This run uses the IHP SG13G2 PDK with a modified .lib file. The gates' delay, capacitance and power values were changed, so the results differ from those of the original IHP SG13G2. The other PDK files (.lef, .gds, wire RC) are unchanged.

--- config.mk ---
export PLATFORM = ihp-sg13g2
export DESIGN_NAME = imem_fetch_ctrl
export DESIGN_NICKNAME = d
export VERILOG_FILES = /design/src/rtl/fetch_pkg.sv /design/src/rtl/fetch_fifo.sv /design/src/rtl/imem_fetch_ctrl.sv
export SDC_FILE = /design/constraint.sdc
export NUM_CORES = 1
export LEC_CHECK = 0
export ABC_AREA = 1
export BUFFER_PORTS_ARGS = -buffer_cell sg13g2_buf_2
export CAP_MARGIN = 10
export CORE_MARGIN = 20
export CORE_UTILIZATION = 50
export CTS_BUF_LIST = sg13g2_buf_4
export CTS_CLUSTER_SIZE = 6
export DETAILED_ROUTE_END_ITERATION = 10
export HOLD_SLACK_MARGIN = 0.05
export LIB_FILES = /design/modified/sg13g2_stdcell_typ_1p20V_25C.lib
export PLACE_DENSITY = 0.78
export SYNTH_ARGS = -nofsm -noshare
export SYNTH_HDL_FRONTEND = slang
export SYNTH_HIERARCHICAL = 1
export SYNTH_SLANG_ARGS = --single-unit
--- constraint.sdc ---
create_clock -name clk -period 2.4 [get_ports clk]
set_clock_uncertainty 0.05 [all_clocks]
set_input_delay 0.36 -clock clk [delete_from_list [all_inputs] [get_ports clk]]
set_output_delay 0.36 -clock clk [all_outputs]
set_load 0.005 [all_outputs]
--- src/rtl/fetch_pkg.sv ---
// fetch_pkg: shared types and helpers for the instruction fetch sequencer
// Contents: fetch state enum, NOP encoding, {pc, instr} FIFO entry, range check.
package fetch_pkg;

  typedef enum logic [1:0] {RUN, HALTED, FAULT} fetch_state_e;

  localparam logic [31:0] NOP_INSTR = 32'h0000_0013;

  typedef struct packed {
    logic [31:0] pc;
    logic [31:0] instr;
  } fetch_entry_t;

  // True when the word index of pc falls inside implemented memory
  function automatic logic pc_in_range(input logic [31:0] pc, input int unsigned words);
    return {2'b00, pc[31:2]} < words;
  endfunction

endpackage

--- src/rtl/fetch_fifo.sv ---
// fetch_fifo: DEPTH-entry synchronous FIFO of fetched {pc, instr} pairs
// Ports: clk/rst; push/pop/flush requests; din entry in; full/empty flags;
// head = entry at read pointer, zero when empty. Flush overrides push and pop.
module fetch_fifo
  import fetch_pkg::*;
#(
  parameter int DEPTH = 2
) (
  input  logic         clk,
  input  logic         rst,
  input  logic         push,
  input  logic         pop,
  input  logic         flush,
  input  fetch_entry_t din,
  output logic         full,
  output logic         empty,
  output fetch_entry_t head
);
  localparam int AW = $clog2(DEPTH);
  fetch_entry_t mem [DEPTH];
  logic [AW-1:0] wr_ptr, rd_ptr;
  logic [AW:0] count;
  logic do_push, do_pop;
  assign full = count == (AW+1)'(DEPTH);
  assign empty = count == '0;
  assign do_pop = pop && !empty;
  // A pop in the same cycle frees the slot a full FIFO needs for the push
  assign do_push = push && (!full || do_pop);
  assign head = empty ? '0 : mem[rd_ptr];
  always_ff @(posedge clk) begin
    if (rst || flush) begin
      wr_ptr <= '0;
      rd_ptr <= '0;
      count <= '0;
    end else begin
      if (do_push) begin
        mem[wr_ptr] <= din;
        wr_ptr <= wr_ptr + 1'b1;
      end
      if (do_pop) rd_ptr <= rd_ptr + 1'b1;
      count <= count + (AW+1)'(do_push) - (AW+1)'(do_pop);
    end
  end
endmodule

--- src/rtl/imem_fetch_ctrl.sv ---
// imem_fetch_ctrl: PC owner and fetch sequencer feeding decode through a small FIFO
// Ports: clk/rst; imem_a/imem_rst/imem_rd to the combinational instruction memory;
// halt and redirect_valid/redirect_pc control; valid_o/ready_i/instr_o/pc_o to decode;
// fault_o sticky while the PC is outside implemented memory.
module imem_fetch_ctrl
  import fetch_pkg::*;
#(
  parameter logic [31:0] RESET_PC   = 32'h0000_0000,
  parameter int          DEPTH      = 2,
  parameter int          IMEM_WORDS = 1024
) (
  input  logic        clk,
  input  logic        rst,
  output logic [31:0] imem_a,
  output logic        imem_rst,
  input  logic [31:0] imem_rd,
  input  logic        halt,
  input  logic        redirect_valid,
  input  logic [31:0] redirect_pc,
  output logic        valid_o,
  input  logic        ready_i,
  output logic [31:0] instr_o,
  output logic [31:0] pc_o,
  output logic        fault_o
);
  fetch_state_e state, state_next;
  logic [31:0] pc, pc_next, target;
  logic pc_ok, push, pop, full, empty;
  fetch_entry_t head;
  fetch_fifo #(.DEPTH(DEPTH)) u_fifo (
    .clk(clk),
    .rst(rst),
    .push(push),
    .pop(pop),
    .flush(redirect_valid),
    .din('{pc: pc, instr: imem_rd}),
    .full(full),
    .empty(empty),
    .head(head)
  );
  always_ff @(posedge clk) begin
    if (rst) begin
      state <= RUN;
      pc <= RESET_PC;
    end else begin
      state <= state_next;
      pc <= pc_next;
    end
  end
  always_comb begin
    target = redirect_pc & ~32'h3;
    pc_ok = pc_in_range(pc, IMEM_WORDS);
    pop = !empty && ready_i;
    // Out-of-range PCs are never pushed, even for the one cycle before FAULT is entered
    push = state == RUN && !redirect_valid && pc_ok && (!full || pop);
    pc_next = redirect_valid ? target : push ? pc + 32'd4 : pc;
    state_next = state;
    if (redirect_valid) state_next = pc_in_range(target, IMEM_WORDS) ? RUN : FAULT;
    else if (state != FAULT && !pc_ok) state_next = FAULT;
    else if (state == RUN && halt) state_next = HALTED;
    else if (state == HALTED && !halt) state_next = RUN;
  end
  assign imem_a = pc;
  assign imem_rst = rst;
  assign valid_o = !empty;
  assign instr_o = head.instr;
  assign pc_o = head.pc;
  assign fault_o = state == FAULT;
endmodule

--- ihp-sg13g2_excerpts/config.mk ---
# Excerpt of ihp-sg13g2/config.mk
# The design's config.mk overrides what is set with ?=.
export DONT_USE_CELLS += \
sg13g2_lgcp_1 \
sg13g2_sighold \
sg13g2_slgcp_1 \
sg13g2_dfrbp_2
export IO_PLACER_V ?= Metal2
export IO_PLACER_H ?= Metal3
export CORE_MARGIN ?= 17.5
export PLACE_DENSITY ?= 0.65
export MIN_ROUTING_LAYER    ?= Metal2
export MAX_ROUTING_LAYER    ?= Metal5
--- ihp-sg13g2_excerpts/tech.lef ---
# Excerpt of ihp-sg13g2/lef/sg13g2_tech.lef
LAYER Metal2
  TYPE ROUTING ;
  DIRECTION VERTICAL ;
  PITCH 0.48 ;
  WIDTH 0.20 ;
END Metal2
LAYER Metal3
  TYPE ROUTING ;
  DIRECTION HORIZONTAL ;
  PITCH 0.42 ;
  WIDTH 0.20 ;
END Metal3
LAYER Metal4
  TYPE ROUTING ;
  DIRECTION VERTICAL ;
  PITCH 0.48 ;
  WIDTH 0.20 ;
END Metal4
LAYER Metal5
  TYPE ROUTING ;
  DIRECTION HORIZONTAL ;
  PITCH 0.42 ;
  WIDTH 0.20 ;
END Metal5
# Excerpt of ihp-sg13g2/lef/sg13g2_stdcell.lef
SITE CoreSite
  CLASS CORE ;
  SIZE 0.48 BY 3.78 ;
END CoreSite
--- ihp-sg13g2_excerpts/setRC.tcl ---
# Excerpt of ihp-sg13g2/setRC.tcl
# kohm/um and pF/um, for estimates until the routed wires are extracted.
set_layer_rc -layer Metal2 -resistance 2.53519E-03 -capacitance 1.69121E-04
set_layer_rc -layer Metal3 -resistance 1.54329E-03 -capacitance 1.82832E-04
set_layer_rc -layer Metal4 -resistance 6.31424E-04 -capacitance 1.66454E-04
set_layer_rc -layer Metal5 -resistance 6.84051E-04 -capacitance 8.57431E-05
set_wire_rc -signal -resistance 2.07259E-03 -capacitance 1.73072E-04
set_wire_rc -clock -resistance 2.48603E-03 -capacitance 1.44812E-04
--- ihp-sg13g2_excerpts/modified/cells.lib ---
/* Modified .lib (not the original IHP SG13G2 values) */
/* An excerpt, not the whole library; the values are the modified ones that the flow read. Cells:
   for some kinds of gate, the type with the most total area after synthesis of the first run. Some
   cells of the worst setup path after synthesis of the first run are included. Delay tables are
   given for some arcs of that path, cut to the rows and columns near its slews and loads. Further
   tables are examples, with their first few index points only. Everything else is left out. */
/* /design/modified/sg13g2_stdcell_typ_1p20V_25C.lib (modified) */
library (sg13g2_stdcell_typ_1p20V_25C) {
  delay_model : table_lookup;
  capacitive_load_unit (1,pf);
  leakage_power_unit : "1pW";
  time_unit : "1ns";
  voltage_unit : "1V";
  input_threshold_pct_fall : 50;
  input_threshold_pct_rise : 50;
  nom_voltage : 1.2;
  output_threshold_pct_fall : 50;
  output_threshold_pct_rise : 50;
  slew_lower_threshold_pct_fall : 20;
  slew_lower_threshold_pct_rise : 20;
  slew_upper_threshold_pct_fall : 80;
  slew_upper_threshold_pct_rise : 80;
  power_lut_template (POWER_7x7ds1) {
    variable_1 : input_transition_time;
    variable_2 : total_output_net_capacitance;
  }
  lu_table_template (TIMING_DELAY_7x7ds1) {
    variable_1 : input_net_transition;
    variable_2 : total_output_net_capacitance;
  }
  power_lut_template (passive_POWER_7x1ds1) {
    variable_1 : input_transition_time;
  }
  cell (sg13g2_a22oi_1) {
    area : 10.8486;
    cell_leakage_power : 80.5417;
    pin (Y) {
      direction : "output";
      function : "!((A1*A2)+(B1*B2))";
      timing () {
        related_pin : "A1";
        timing_sense : negative_unate;
        timing_type : combinational;
        cell_rise (TIMING_DELAY_7x7ds1) {
          index_1 ("0.0186, 0.0966");
          index_2 ("0.001, 0.0234, 0.039");
          values ( \
            "0.0605643, 0.207816, 0.30883", \
            "0.0918714, 0.245119, 0.34655" \
          );
        }
      }
    }
    pin (A1) {
      direction : "input";
      capacitance : 0.00211045;
    }
    pin (A2) {
      direction : "input";
      capacitance : 0.00210507;
    }
    pin (B1) {
      direction : "input";
      capacitance : 0.00206575;
    }
    pin (B2) {
      direction : "input";
      capacitance : 0.00205047;
    }
  }
  cell (sg13g2_buf_8) {
    area : 23.5872;
    cell_leakage_power : 429.468;
    pin (X) {
      direction : "output";
      function : "A";
      timing () {
        related_pin : "A";
        timing_sense : positive_unate;
        timing_type : combinational;
        cell_rise (TIMING_DELAY_7x7ds1) {
          index_1 ("0.0186, 0.0966, 0.174, 0.3294");
          index_2 ("0.001, 0.1872");
          values ( \
            "0.0826882, 0.190492", \
            "0.138644, 0.248189", \
            "0.175048, 0.287499", \
            "0.227689, 0.346745" \
          );
        }
      }
    }
    pin (A) {
      direction : "input";
      capacitance : 0.00830881;
    }
  }
  cell (sg13g2_dfrbpq_1) {
    area : 48.9888;
    cell_leakage_power : 474.78;
    pin (Q) {
      direction : "output";
      function : "IQ";
      timing () {
        related_pin : "CLK";
        timing_sense : non_unate;
        timing_type : rising_edge;
        cell_rise (TIMING_DELAY_7x7ds1) {
          index_1 ("0.0186, 0.0966, 0.174");
          index_2 ("0.001, 0.0234");
          values ( \
            "0.151623, 0.214909", \
            "0.188067, 0.251911", \
            "0.212965, 0.276693" \
          );
        }
      }
    }
    pin (CLK) {
      direction : "input";
      capacitance : 0.00202187;
      internal_power () {
        rise_power (passive_POWER_7x1ds1) {
          index_1 ("0.0186, 0.0966");
          values ( \
            "0.0134771, 0.0130058" \
          );
        }
      }
    }
    pin (D) {
      direction : "input";
      capacitance : 0.00103632;
    }
    pin (RESET_B) {
      direction : "input";
      capacitance : 0.00371326;
    }
    ff (IQ,IQN) {
      clear : "RESET_B'";
      clocked_on : "CLK";
      next_state : "D";
    }
  }
  cell (sg13g2_inv_1) {
    area : 5.4432;
    cell_leakage_power : 51.6626;
    pin (Y) {
      direction : "output";
      function : "!(A)";
      timing () {
        related_pin : "A";
        timing_sense : negative_unate;
        timing_type : combinational;
        cell_rise (TIMING_DELAY_7x7ds1) {
          index_1 ("0.0186, 0.0966");
          index_2 ("0.001, 0.0234");
          values ( \
            "0.0211816, 0.0874438", \
            "0.0410284, 0.1312" \
          );
        }
      }
    }
    pin (A) {
      direction : "input";
      capacitance : 0.00226529;
    }
  }
  cell (sg13g2_nand2_1) {
    area : 7.2576;
    cell_leakage_power : 70.6837;
    pin (Y) {
      direction : "output";
      function : "!(A*B)";
    }
    pin (A) {
      direction : "input";
      capacitance : 0.00236646;
    }
    pin (B) {
      direction : "input";
      capacitance : 0.00244206;
    }
  }
  cell (sg13g2_nand3_1) {
    area : 9.072;
    pin (Y) {
      direction : "output";
      function : "!(A*B*C)";
      timing () {
        related_pin : "A";
        timing_sense : negative_unate;
        timing_type : combinational;
        cell_fall (TIMING_DELAY_7x7ds1) {
          index_1 ("0.0186, 0.0966, 0.174");
          index_2 ("0.001, 0.0234, 0.039");
          values ( \
            "0.0461261, 0.189255, 0.286971", \
            "0.0728916, 0.227935, 0.326208", \
            "0.0899149, 0.264945, 0.365163" \
          );
        }
      }
    }
    pin (A) {
      direction : "input";
      capacitance : 0.00236141;
    }
    pin (B) {
      direction : "input";
      capacitance : 0.00246778;
    }
    pin (C) {
      direction : "input";
      capacitance : 0.00244292;
    }
  }
  cell (sg13g2_nor2_1) {
    area : 7.2576;
    cell_leakage_power : 62.1926;
    pin (Y) {
      direction : "output";
      function : "!(A+B)";
      internal_power () {
        related_pin : "B";
        rise_power (POWER_7x7ds1) {
          index_1 ("0.0186, 0.0966");
          index_2 ("0.001, 0.0234, 0.039");
          values ( \
            "0.00347819, 0.00412875, 0.00413265", \
            "0.0033483, 0.00373434, 0.00378965" \
          );
        }
      }
    }
    pin (A) {
      direction : "input";
      capacitance : 0.00264539;
    }
    pin (B) {
      direction : "input";
      capacitance : 0.00253958;
    }
  }
  cell (sg13g2_nor3_2) {
    area : 16.3296;
    pin (Y) {
      direction : "output";
      function : "!(A+B+C)";
      timing () {
        related_pin : "A";
        timing_sense : negative_unate;
        timing_type : combinational;
        cell_rise (TIMING_DELAY_7x7ds1) {
          index_1 ("0.0186, 0.0966");
          index_2 ("0.001, 0.0468, 0.078");
          values ( \
            "0.0656312, 0.258042, 0.387119", \
            "0.089197, 0.283759, 0.413303" \
          );
        }
      }
    }
    pin (A) {
      direction : "input";
      capacitance : 0.00501093;
    }
    pin (B) {
      direction : "input";
      capacitance : 0.00500407;
    }
    pin (C) {
      direction : "input";
      capacitance : 0.00484751;
    }
  }
  cell (sg13g2_o21ai_1) {
    area : 9.072;
    cell_leakage_power : 67.1192;
    pin (Y) {
      direction : "output";
      function : "!((A1+A2)*B1)";
      timing () {
        related_pin : "A2";
        timing_sense : negative_unate;
        timing_type : combinational;
        cell_rise (TIMING_DELAY_7x7ds1) {
          index_1 ("0.0186, 0.0966, 0.174");
          index_2 ("0.001, 0.0234, 0.039");
          values ( \
            "0.0567293, 0.209873, 0.314024", \
            "0.0852605, 0.244432, 0.348925", \
            "0.105286, 0.278191, 0.383108" \
          );
        }
      }
      internal_power () {
        related_pin : "B1";
        rise_power (POWER_7x7ds1) {
          index_1 ("0.0186, 0.0966, 0.174");
          index_2 ("0.001, 0.0234, 0.039");
          values ( \
            "0.00169162, 0.0022046, 0.00219698", \
            "0.00153842, 0.00196884, 0.00200777", \
            "0.00168653, 0.00182435, 0.00196055" \
          );
        }
      }
    }
    pin (A1) {
      direction : "input";
      capacitance : 0.00246123;
    }
    pin (A2) {
      direction : "input";
      capacitance : 0.00243864;
    }
    pin (B1) {
      direction : "input";
      capacitance : 0.00234303;
    }
  }
  cell (sg13g2_or4_1) {
    area : 14.5152;
    cell_leakage_power : 107.975;
    pin (X) {
      direction : "output";
      function : "(A+B+C+D)";
      timing () {
        related_pin : "A";
        timing_sense : positive_unate;
        timing_type : combinational;
        cell_rise (TIMING_DELAY_7x7ds1) {
          index_1 ("0.0186, 0.0966, 0.174");
          index_2 ("0.001, 0.0234");
          values ( \
            "0.0695765, 0.141307", \
            "0.113949, 0.185522", \
            "0.144611, 0.217456" \
          );
        }
      }
    }
    pin (A) {
      direction : "input";
      capacitance : 0.00191501;
    }
    pin (B) {
      direction : "input";
      capacitance : 0.00184789;
    }
    pin (C) {
      direction : "input";
      capacitance : 0.00182365;
    }
    pin (D) {
      direction : "input";
      capacitance : 0.00176289;
    }
  }
  cell (sg13g2_tiehi) {
    area : 7.2576;
    cell_leakage_power : 27.8717;
    pin (L_HI) {
      direction : "output";
      function : "1";
    }
  }
  cell (sg13g2_xnor2_1) {
    area : 14.5152;
    cell_leakage_power : 142.18;
    pin (Y) {
      direction : "output";
      function : "!(A^B)";
      timing () {
        related_pin : "A";
        timing_sense : non_unate;
        timing_type : combinational;
        cell_rise (TIMING_DELAY_7x7ds1) {
          index_1 ("0.0186, 0.0966, 0.174");
          index_2 ("0.001, 0.0234");
          values ( \
            "0.056028, 0.192007", \
            "0.0843959, 0.22514", \
            "0.102019, 0.253758" \
          );
        }
      }
    }
    pin (A) {
      direction : "input";
      capacitance : 0.00449743;
    }
    pin (B) {
      direction : "input";
      capacitance : 0.00407065;
    }
  }
}
The following results are with the modified .lib, not the original.
Use of the excerpt's cells after synthesis of the first run
Instances and area: dfrbpq_1 (number 165, total area 8083.2 um^2); o21ai_1 (number 139, total area 1261.0 um^2); nor2_1 (number 172, total area 1248.3 um^2); nand2_1 (number 144, total area 1045.1 um^2); inv_1 (number 85, total area 462.7 um^2); buf_8 (number 16, total area 377.4 um^2); a22oi_1 (number 22, total area 238.7 um^2); nor3_2 (number 5, total area 81.6 um^2); nand3_1 (number 5, total area 45.4 um^2); xnor2_1 (number 2, total area 29.0 um^2); or4_1 (number 1, total area 14.5 um^2); tiehi (number 2, total area 14.5 um^2); types not in the excerpt (18) (number 170, total area 1696.5 um^2); all cells (number 928, total area 14597.8 um^2).

Worst setup path after synthesis of the first run, arc by arc
No wires, ideal clock.

Kind: reg2reg. Clock arrival at the launching flip-flop: 0.0000 ns.

Arc by arc: dfrbpq_1 (timing arc CLK->Q, edge in and out rise->rise, input transition 0.0000 ns, fanout 1, output load 0.0084 pF, cell delay 0.1639 ns); buf_8 (timing arc A->X, edge in and out rise->rise, input transition 0.0444 ns, fanout 7, output load 0.0178 pF, cell delay 0.1110 ns); nor2_1 (timing arc A->Y, edge in and out rise->fall, input transition 0.0350 ns, fanout 2, output load 0.0047 pF, cell delay 0.0374 ns); buf_1 (timing arc A->X, edge in and out fall->fall, input transition 0.0268 ns, fanout 11, output load 0.0286 pF, cell delay 0.1822 ns); nor2b_1 (timing arc A->Y, edge in and out fall->rise, input transition 0.1411 ns, fanout 3, output load 0.0076 pF, cell delay 0.1050 ns); o21ai_1 (timing arc A2->Y, edge in and out rise->fall, input transition 0.0940 ns, fanout 1, output load 0.0051 pF, cell delay 0.0786 ns); nor3_2 (timing arc A->Y, edge in and out fall->rise, input transition 0.0485 ns, fanout 2, output load 0.0134 pF, cell delay 0.1272 ns); buf_8 (timing arc A->X, edge in and out rise->rise, input transition 0.1143 ns, fanout 12, output load 0.0434 pF, cell delay 0.1721 ns); nor2b_2 (timing arc B_N->Y, edge in and out rise->rise, input transition 0.0575 ns, fanout 4, output load 0.0122 pF, cell delay 0.1228 ns); nand3_1 (timing arc A->Y, edge in and out rise->fall, input transition 0.0665 ns, fanout 1, output load 0.0082 pF, cell delay 0.1107 ns); buf_8 (timing arc A->X, edge in and out fall->fall, input transition 0.1020 ns, fanout 3, output load 0.0269 pF, cell delay 0.1646 ns); buf_16 (timing arc A->X, edge in and out fall->fall, input transition 0.0421 ns, fanout 10, output load 0.0817 pF, cell delay 0.1313 ns); buf_8 (timing arc A->X, edge in and out fall->fall, input transition 0.0470 ns, fanout 10, output load 0.0230 pF, cell delay 0.1249 ns); o21ai_1 (timing arc A2->Y, edge in and out fall->rise, input transition 0.0372 ns, fanout 1, output load 0.0010 pF, cell delay 0.0637 ns).

Data arrival time: 1.6955 ns. Data required time: 2.2287 ns. Slack: 0.5332 ns.

The following results are with the modified .lib, not the original.
==> metrics.yaml, run 1 <==
dr.max_layer_used: "Metal4"
crit_type: "in -> reg"
grt_util_all_layers_pct: 9.52
critPathBufInv: 4
layout_commonest_cell: "buf_2"
yosysSeqAreaShare_pct: 55.4
tap_cells: 0
violations: "fanout limit"
nets: 1477
netlist_area_mm2: 0.0146
root_buffer: "buf_4"
grt_pass1_vias: 7451
cts_buffers: 49
gp_routability_congestion: 0.577
min_to: "u_fifo/rd_ptr"
timing.final.ws_setup_ns: 0.0384
post-dp-hpwl_mm: 22.8
maxClockFrequency_mhz: 423
ys_ff_latch: 165
max-cap-violations: 0
slew_viol_final: 0
worstRegToRegCells: 9
drive_above_1_share_pct: 18.4
seq_area_mm2: 0.00808
via_count: 7284
crit_slowest_cell: "dlygate4sd3_1"
setup_viol: 0
antenna_found_initial: 0
antenna_cells: 0
final_cell_mix: "buf_2, nor2_1, tiehi, dfrbpq_1, nand2_1"
yosysUniqueCellTypes: 30
endpoint_kind: "register"
outcome: "finished with violations"
synth_area_per_cell_um2: 15.7
firstDrtPassIters: 4
max_stage_delay_ns: 0.63
metal2_length_mm: 16.8
grt_max_degree: 17
required_ns: 2.85
syn2layout_area_growth_pct: 31.0
critPathMaxFanout: 2
wl_per_cell_um: 22.5
relSlewSlack_pct: 87.6
drc_errors: 0
ys_warn_count: 4
multiInputGateArea_mm2: 0.00513
cts.sinks: 165
vdd_drop_max_uv: 4930
r2r_start: "imem_a[26]"
clockBufferDepth: 3
r2r_setup_slack_ns: 0.32
crit_start: "redirect_pc[21]"
cp.arrival_ns: 2.81
portBuffers: 163
clk_latency_ns: 0.62
routed-wl-metal4_um: 932
leakage_nw: 391
fin_crit_ns: 2.36
cts_tree: "done"
boundaryPins: 168
tns_ns: 0
hold_viol_final: 0
die-area_mm2: 0.0445
grt_pass1_wl_mm: 49.2
rsz0062_at_grt: "false"
fillers: 1402
r2r_end: "imem_a[2]"
vias_per_cell: 5.16
dp_slack_ns: 0.295
whs_path_depth: 5
htree_levels: 5
core_mm2: 0.0283
grt.overflow.total: 0
metal3_length_mm: 14.0
hold_start: "ready_i"
startpoint_type: "input pin"
crit_chain: "dlygate4sd3_1, buf_2, nor4_1, dlygate4sd3_1, nand4_1, dlygate4sd3_1, nor4_1, nor3_1"
cts.clk_slew.worst_paths_ns: 0.06
drv_fanout: 1
syn_inst: 928
drt_iter0_markers: 332
std_cell_rows: 44
antenna_left: 0
path_delay_family: "buffers and inverters"
initial_utilization_pct: 51.5
fin_area_mm2: 0.0191
fp.dieH_um: 211
hold_path.class: "in -> reg"
finalCritPeriodShare_pct: 98.4
power_density_mw_per_mm2: 345
cp.depth: 8
placed_cell_area_mm2: 0.0171
crit_top_cell: "dlygate4sd3_1"
die_w_um: 211
tightest_slew_ns: 0.311
drt_wl_total_mm: 31.8
-- worst reg2reg max path, stage by stage (launching register included) --
cell and delay [ns]:
dfrbpq_1 0.23, nor3_2 0.12, nor2b_2 0.12, nand2_2 0.06
nor3_2 0.17, buf_1 0.37, inv_8 0.07, o21ai_1 0.10
a21oi_1 0.09, dlygate4sd3_1 0.59
-- worst max path at each step --
stage                       end  slack [ns]
6_report               state[1]        0.04
5_1_grt             instr_o[10]        0.02
4_1_cts             instr_o[12]      -0.002
3_5_place_dp        instr_o[24]        0.29
3_3_place_gp        instr_o[18]        0.29
2_1_floorplan  u_fifo/mem[0][0]        0.53
-- cells by family after synthesis --
| logic type | count (synthesis) | share of synthesized area, % |
|---|---|---|
| XOR/XNOR | 4 | 0.398 |
| AO/OA/AOI/OAI | 169 | 10.8 |
| flip-flops | 165 | 55.4 |
| other | 3 | 0.149 |
| AND/OR/NAND/NOR | 437 | 23.9 |
| buffers and inverters | 150 | 9.38 |
-- layout make-up --
cell class,count,share of cell area (%)
Multi-Input combinational cell,610,26.8
Clock buffer,49,3.72
Timing Repair Buffer,326,18.1
Sequential cell,165,42.3
Clock inverter,5,0.142
Inverter,87,2.55
Tie cell,169,6.41
-- Yosys cell counts --
| library cell | n | area share, % |
|---|---|---|
| nor2_1 | 172 | 8.6 |
| dfrbpq_1 | 165 | 55 |
| nand2_1 | 144 | 7.2 |
| o21ai_1 | 139 | 8.6 |
| inv_1 | 85 | 3.2 |
| nor3_1 | 75 | 4.7 |
| a22oi_1 | 22 | 1.6 |
| buf_1 | 22 | 1.1 |
| buf_8 | 16 | 2.6 |
| buf_4 | 15 | 1.5 |
| nor2b_1 | 14 | 0.87 |
| buf_2 | 9 | 0.56 |
| a21oi_1 | 8 | 0.50 |
| nor4_1 | 6 | 0.45 |
| nand3_1 | 5 | 0.31 |
| nor3_2 | 5 | 0.56 |
| nand2_2 | 4 | 0.30 |
| nor2_2 | 3 | 0.22 |
| nand2b_1 | 2 | 0.12 |
| nand4_1 | 2 | 0.15 |
| nor2b_2 | 2 | 0.17 |
| nor4_2 | 2 | 0.30 |
| tiehi | 2 | 0.099 |
| xnor2_1 | 2 | 0.20 |
| xor2_1 | 2 | 0.20 |
| buf_16 | 1 | 0.31 |
| inv_2 | 1 | 0.050 |
| inv_8 | 1 | 0.12 |
| or4_1 | 1 | 0.099 |
| tielo | 1 | 0.050 |
-- per-stage QoR --
stage	instances	hold WS [ns]	util (%)	power [mW]
6_report	1411	0.125	67.5	6.61
3_3_place_gp	1288	0.212	60.4	5.07
3_5_place_dp	1288	0.216	60.4	5.08
2_1_floorplan	1094	0.203	-	4.96
5_1_grt	1411	0.0771	67.5	6.80
4_1_cts	1410	0.0938	67.0	6.62
-- state kept, by name (all words and copies together) (netlist names), named ones only --
name / count
imem_a: 30
state: 2
u_fifo/count: 2
u_fifo/mem: 128
u_fifo/rd_ptr: 1
u_fifo/wr_ptr: 1
-- report_power, final --
| part | internal (mW) | switching, mW |
|---|---|---|
| clock network | 0.927 | 0.580 |
| registers | 4.69 | 0.0485 |
| logic | 0.212 | 0.144 |
-- metal layers --
layer   up-vias  track usage (%)
Metal1     3924                -
Metal2     3224             23.9
Metal3      136             14.8
Metal4        0            0.367
Metal5        -                0
-- what timing repair did --
action / 4_1_cts / 5_1_grt
endpoints found under the setup margin: 32 / 47
endpoints found under the hold margin: 101 / 0
pin swaps: 0 / 1
hold buffers: 68 / 0
setup buffers: 0 / 1
resized for setup: 11 / 27
No activity file was read; power rests on OpenSTA's default activity.
==> run 2: changes to the inputs <==
- ABC_AREA: 1 -> default
- SETUP_SLACK_MARGIN: default -> 0.2
The following results are with the modified .lib, not the original.
==> metrics.yaml, run 2 <==
outcome: "finished with violations"
violations: "fanout limit"
final_util_pct: 68.4
largest_register_ffs: 128
rsz0062_at_grt: "true"
via_count: 6312
tightest_slew_ns: 0.331
finalCritPeriodShare_pct: 87.9
portBuffers: 163
setup_viol: 0
hold_path.class: "in -> reg"
dp.cells: 1084
core_mm2: 0.0283
crit_top_cell: "buf_4"
fin_cells: 1220
required_ns: 2.86
clockBufferDepth: 3
crit_slowest_cell: "buf_4"
ys_top_cells_by_area: "dfrbpq_1, mux2_1, a21oi_1"
layout_commonest_cell: "buf_2"
grt.overflow.total: 0
metal2_length_mm: 16.7
critPathMaxFanout: 8
r2r_start: "imem_a[13]"
root_buffer: "buf_4"
vias_per_cell: 5.17
startpoint_type: "register"
crit_type: "reg -> reg"
wl_per_cell_um: 24.7
syn_inst: 723
routed-wl-metal4_um: 745
r2r_setup_slack_ns: 0.29
gp_routability_congestion: 0.560
crit_chain: "nor4_2, and4_1, nand3_1, inv_8, o21ai_1, nor2_1, buf_4, buf_4, mux2_1"
syn2layout_area_growth_pct: 32.9
drt_iter0_markers: 246
tns_ns: 0
post-dp-hpwl_mm: 22.0
boundaryPins: 168
firstDrtPassIters: 4
antenna_cells: 0
cp.arrival_ns: 2.57
antenna_left: 0
yosysSeqAreaShare_pct: 55.4
ys.flop_type: "dfrbpq_1"
std_cell_rows: 44
grt_max_degree: 17
fin_crit_ns: 2.11
synth_area_per_cell_um2: 20.2
cts.sinks: 165
r2r_end: "u_fifo/mem[1][1]"
ys_top_cells_by_count: "dfrbpq_1, mux2_1, nand2_1, a21oi_1, nand2b_1"
endpoint_kind: "register"
leakage_nw: 390
grt_util_all_layers_pct: 8.95
antenna_found_initial: 0
hold_viol_final: 0
drv_fanout: 1
cts_buffers: 49
nets: 1286
metal3_length_mm: 12.7
die_w_um: 211
cts.clk_slew.worst_paths_ns: 0.07
vdd_drop_max_uv: 4070
relSlewSlack_pct: 86.8
max-cap-violations: 0
hold_ws_ns: 0.161
clk_latency_ns: 0.64
power_density_mw_per_mm2: 338
drc_errors: 0
drive_above_1_share_pct: 22.9
yosysTopAreaCell: "dfrbpq_1"
grt_pass1_vias: 6664
cts_tree: "done"
drt_wl_total_mm: 30.1
top_register: "u_fifo/mem"
final_cell_mix: "buf_2, tiehi, dfrbpq_1, mux2_1, nand2_1"
hold_start: "ready_i"
yosysUniqueCellTypes: 38
netlist_area_mm2: 0.0146
worstRegToRegCells: 9
grt_pass1_wl_mm: 45.9
slew_viol_final: 0
tap_cells: 0
fp.dieH_um: 211
ys_ff_latch: 165
synth_top_area_share_pct: 55.4
die-area_mm2: 0.0444
initial_utilization_pct: 51.5
ys_warn_count: 4
max_stage_delay_ns: 0.28
min_to: "u_fifo/rd_ptr"
htree_levels: 5
whs_path_depth: 6
maxClockFrequency_mhz: 474
synth.most_common_cell: "dfrbpq_1"
==> run 2: cell count changes in the layout (fill, tap and decap cells not counted), sizes merged, moves of 39 or more <==
cell	before	now
mux2	0	128
o21ai	139	16
nand2	148	109
inv	92	13
nand2b	2	69
a21oi	8	98
nor3	80	7
nor2	175	14
==> run 2: stage by stage <==
stage | cell area [µm²] | power, mW | worst slack [ns]
6_report | 19400 | 6.55 | 0.290
5_1_grt | 19400 | 6.73 | 0.156
4_1_cts | 19100 | 6.56 | 0.193
3_5_place_dp | 17100 | 5.01 | 0.123
3_3_place_gp | 17100 | 5.00 | 0.198
2_1_floorplan | 15800 | 4.89 | 0.385
==> run 2: cells by family after synthesis <==
| logic type | count (synthesis) | share of synthesized area, % |
|---|---|---|
| and+or+nand+nor | 243 | 14.4 |
| DFF | 165 | 55.4 |
| muxes | 128 | 16.0 |
| AOI/OAI and AO/OA | 123 | 7.91 |
| buffers and inverters | 59 | 5.96 |
| other | 3 | 0.149 |
| xor gates and xnor gates | 2 | 0.199 |
==> run 2: critical path: cells and delay by family, from the launching register on <==
family / cells / cell delay [ns]
simple gates: 4 / 0.80
buf+inv: 3 / 0.58
mux: 1 / 0.24
flops: 1 / 0.24
compound gates: 1 / 0.08
==> run 2: repair_timing <==
| action | CTS | global route |
|---|---|---|
| pin swaps | 1 | 1 |
| hold endpoints to repair | 98 | 1 |
| gates resized for setup | 19 | 37 |
| setup endpoints to repair | 60 | 90 |
| setup buffers | 3 | 11 |
| hold buffers | 67 | 1 |
==> run 2: worst max-delay path by stage <==
| stage | start | end | slack [ns] | cells after the start |
|---|---|---|---|---|
| 2_1_floorplan | u_fifo/count[1] | u_fifo/mem[0][0] | 0.38 | 15 |
| 3_3_place_gp | redirect_valid | u_fifo/mem[1][29] | 0.20 | 10 |
| 3_5_place_dp | redirect_valid | u_fifo/mem[1][32] | 0.12 | 10 |
| 4_1_cts | u_fifo/count[0] | instr_o[28] | 0.19 | 6 |
| 5_1_grt | imem_a[12] | u_fifo/mem[1][31] | 0.16 | 9 |
| 6_report | imem_a[13] | u_fifo/mem[1][1] | 0.29 | 9 |
==> run 2: cell type report <==
class | count | area (µm²)
repair buffers | 326 | 3630
multi-input cells | 496 | 5620
tie cells | 171 | 1240
flip-flops and latches | 165 | 8090
inverters | 8 | 56.2
clock inverters | 5 | 27.2
clock buffers | 49 | 711
fillers | 1302 | 8970
==> run 2: power breakdown <==
group | internal [mW] | switching [mW] | total (mW)
Sequential | 4.66 | 0.0480 | 4.70
Combinational | 0.209 | 0.112 | 0.322
Clock | 0.928 | 0.594 | 1.52
Total | 5.79 | 0.754 | 6.55
==> run 2: metal layers <==
layer   vias to the layer above  GRT usage (%)  share of wire, %
Metal4                        2          0.149               2.5
Metal3                      112           13.6                42
Metal2                     2776           23.2                56
Metal1                     3422              -                 -
Metal5                        -              0                 0
==> run 3: changes to the inputs <==
- CAP_MARGIN: 10 -> default
- SKIP_CTS_REPAIR_TIMING: default -> 1
- clock period: 2.4 -> 2.6 ns (I/O delays scaled with it)
The following results are with the modified .lib, not the original.
==> metrics.yaml, run 3 (synthesis results as in run 2) <==
boundaryPins: 168
leakage_nw: 392
crit_slowest_cell: "dfrbpq_1"
startpoint_type: "register"
setup_viol: 0
tns_ns: 0
metal3_length_mm: 12.7
max-cap-violations: 0
p_sw_mw: 0.670
portBuffers: 163
relSlewSlack_pct: 89.5
vdd_drop_max_uv: 4730
intPower_mw: 5.35
hold_viol_final: 0
nets: 1270
r2r_start: "imem_a[12]"
drt_iter0_markers: 250
p_comb_share_pct: 4.9
whs_path_depth: 4
drt_wl_total_mm: 29.7
crit_type: "reg -> out"
finalCritPeriodShare_pct: 86.1
initial_utilization_pct: 51.5
metal2_length_mm: 16.5
fp.dieH_um: 211
seq_area_mm2: 0.00808
power_density_mw_per_mm2: 317
cts.clk_slew.worst_paths_ns: 0.06
tap_cells: 0
crit_top_cell: "buf_2"
fin_crit_ns: 2.24
dr.max_layer_used: "Metal4"
power_frac_seq_pct: 72.2
antenna_left: 0
drc_errors: 0
die_w_um: 211
timing.final.ws_setup_ns: 0.361
htree_levels: 5
clk_latency_ns: 0.62
final_cell_mix: "buf_2, dfrbpq_1, tiehi, mux2_1, nand2_1"
wl_per_cell_um: 24.6
cp.depth: 6
critPathMaxFanout: 8
hold_path.class: "in -> reg"
power_frac_clock_pct: 22.9
violations: "fanout limit"
syn2layout_area_growth_pct: 30.3
worstRegToRegCells: 9
rsz0062_at_grt: "true"
vias_per_cell: 5.15
cts.sinks: 165
cts_tree: "done"
maxClockFrequency_mhz: 447
cp.arrival_ns: 1.80
clockBufferDepth: 3
via_count: 6206
die-area_mm2: 0.0444
outcome: "finished with violations"
dp_slack_ns: 0.203
antenna_cells: 0
largest_register_ffs: 128
post-dp-hpwl_mm: 21.8
grt_util_all_layers_pct: 8.39
grt_pass1_vias: 6368
slew_viol_final: 0
critPathBufInv: 4
crit_chain: "nor2_2, buf_8, buf_2, buf_4, a21oi_1, buf_2"
drive_above_1_share_pct: 21.5
routed-wl-metal4_um: 512
grt_pass1_wl_mm: 42.9
hold_start: "redirect_valid"
multiInputGateArea_mm2: 0.00561
grt.overflow.total: 0
sw_frac_of_total_pct: 11.1
antenna_found_initial: 0
max_stage_delay_ns: 0.24
path_delay_family: "buffers and inverters"
fillers: 1357
layout_commonest_cell: "buf_2"
drv_fanout: 1
firstDrtPassIters: 4
gp_routability_congestion: 0.559
root_buffer: "buf_4"
required_ns: 2.16
core_mm2: 0.0283
cts_buffers: 49
crit_start: "u_fifo/count[1]"
grt_max_degree: 17
top_register: "u_fifo/mem"
tightest_slew_ns: 0.264
std_cell_rows: 44
endpoint_kind: "primary output"
## run 3: cell type report
| cell class | instances | area share (%) |
|---|---|---|
| multi-input combinational | 496 | 29.5 |
| timing repair buffer | 310 | 17.2 |
| clock inverter | 5 | 0.143 |
| sequential | 165 | 42.6 |
| inverter | 8 | 0.296 |
| tie | 171 | 6.53 |
| clock buffer | 49 | 3.74 |
## run 3: final timing paths
path	end	slack (ns)
hold / removal	imem_a[31]	0.19
setup reg to reg	u_fifo/mem[1][30]	0.40
setup / recovery	instr_o[8]	0.36
hold reg to reg	u_fifo/mem[0][21]	0.29
## run 3: tightest hold or removal path: stages
cell and delay [ns]:
buf_2 0.10, buf_1 0.21, nand2_1 0.06, a21oi_1 0.06
## run 3: per-layer routing
metal | up-vias | global-route usage, %
Metal5 | - | 0
Metal3 | 90 | 13.6
Metal4 | 0 | 0
Metal2 | 2722 | 20.7
Metal1 | 3394 | -
## run 3: power by group through the flow
stage	clock network, mW	logic [mW]	registers, mW
final	1.38	0.293	4.34
after global routing	1.53	0.322	4.34
after CTS	1.41	0.209	4.34
after detailed placement	0	0.208	4.41
after global placement	0	0.203	4.41
after floorplan	0	0.122	4.40
## run 3: per-stage QoR
step           total power, mW  cell area (µm²)  hold WS, ns  util [%]  cells
2_1_floorplan             4.52            15800        0.233         -    891
3_3_place_gp              4.61            17100        0.255      60.2   1082
3_5_place_dp              4.62            17100        0.250      60.2   1082
4_1_cts                   5.96            17800      -0.0974      62.8   1136
5_1_grt                   6.20            19000        0.154      67.0   1204
6_report                  6.02            19000        0.191      67.0   1204
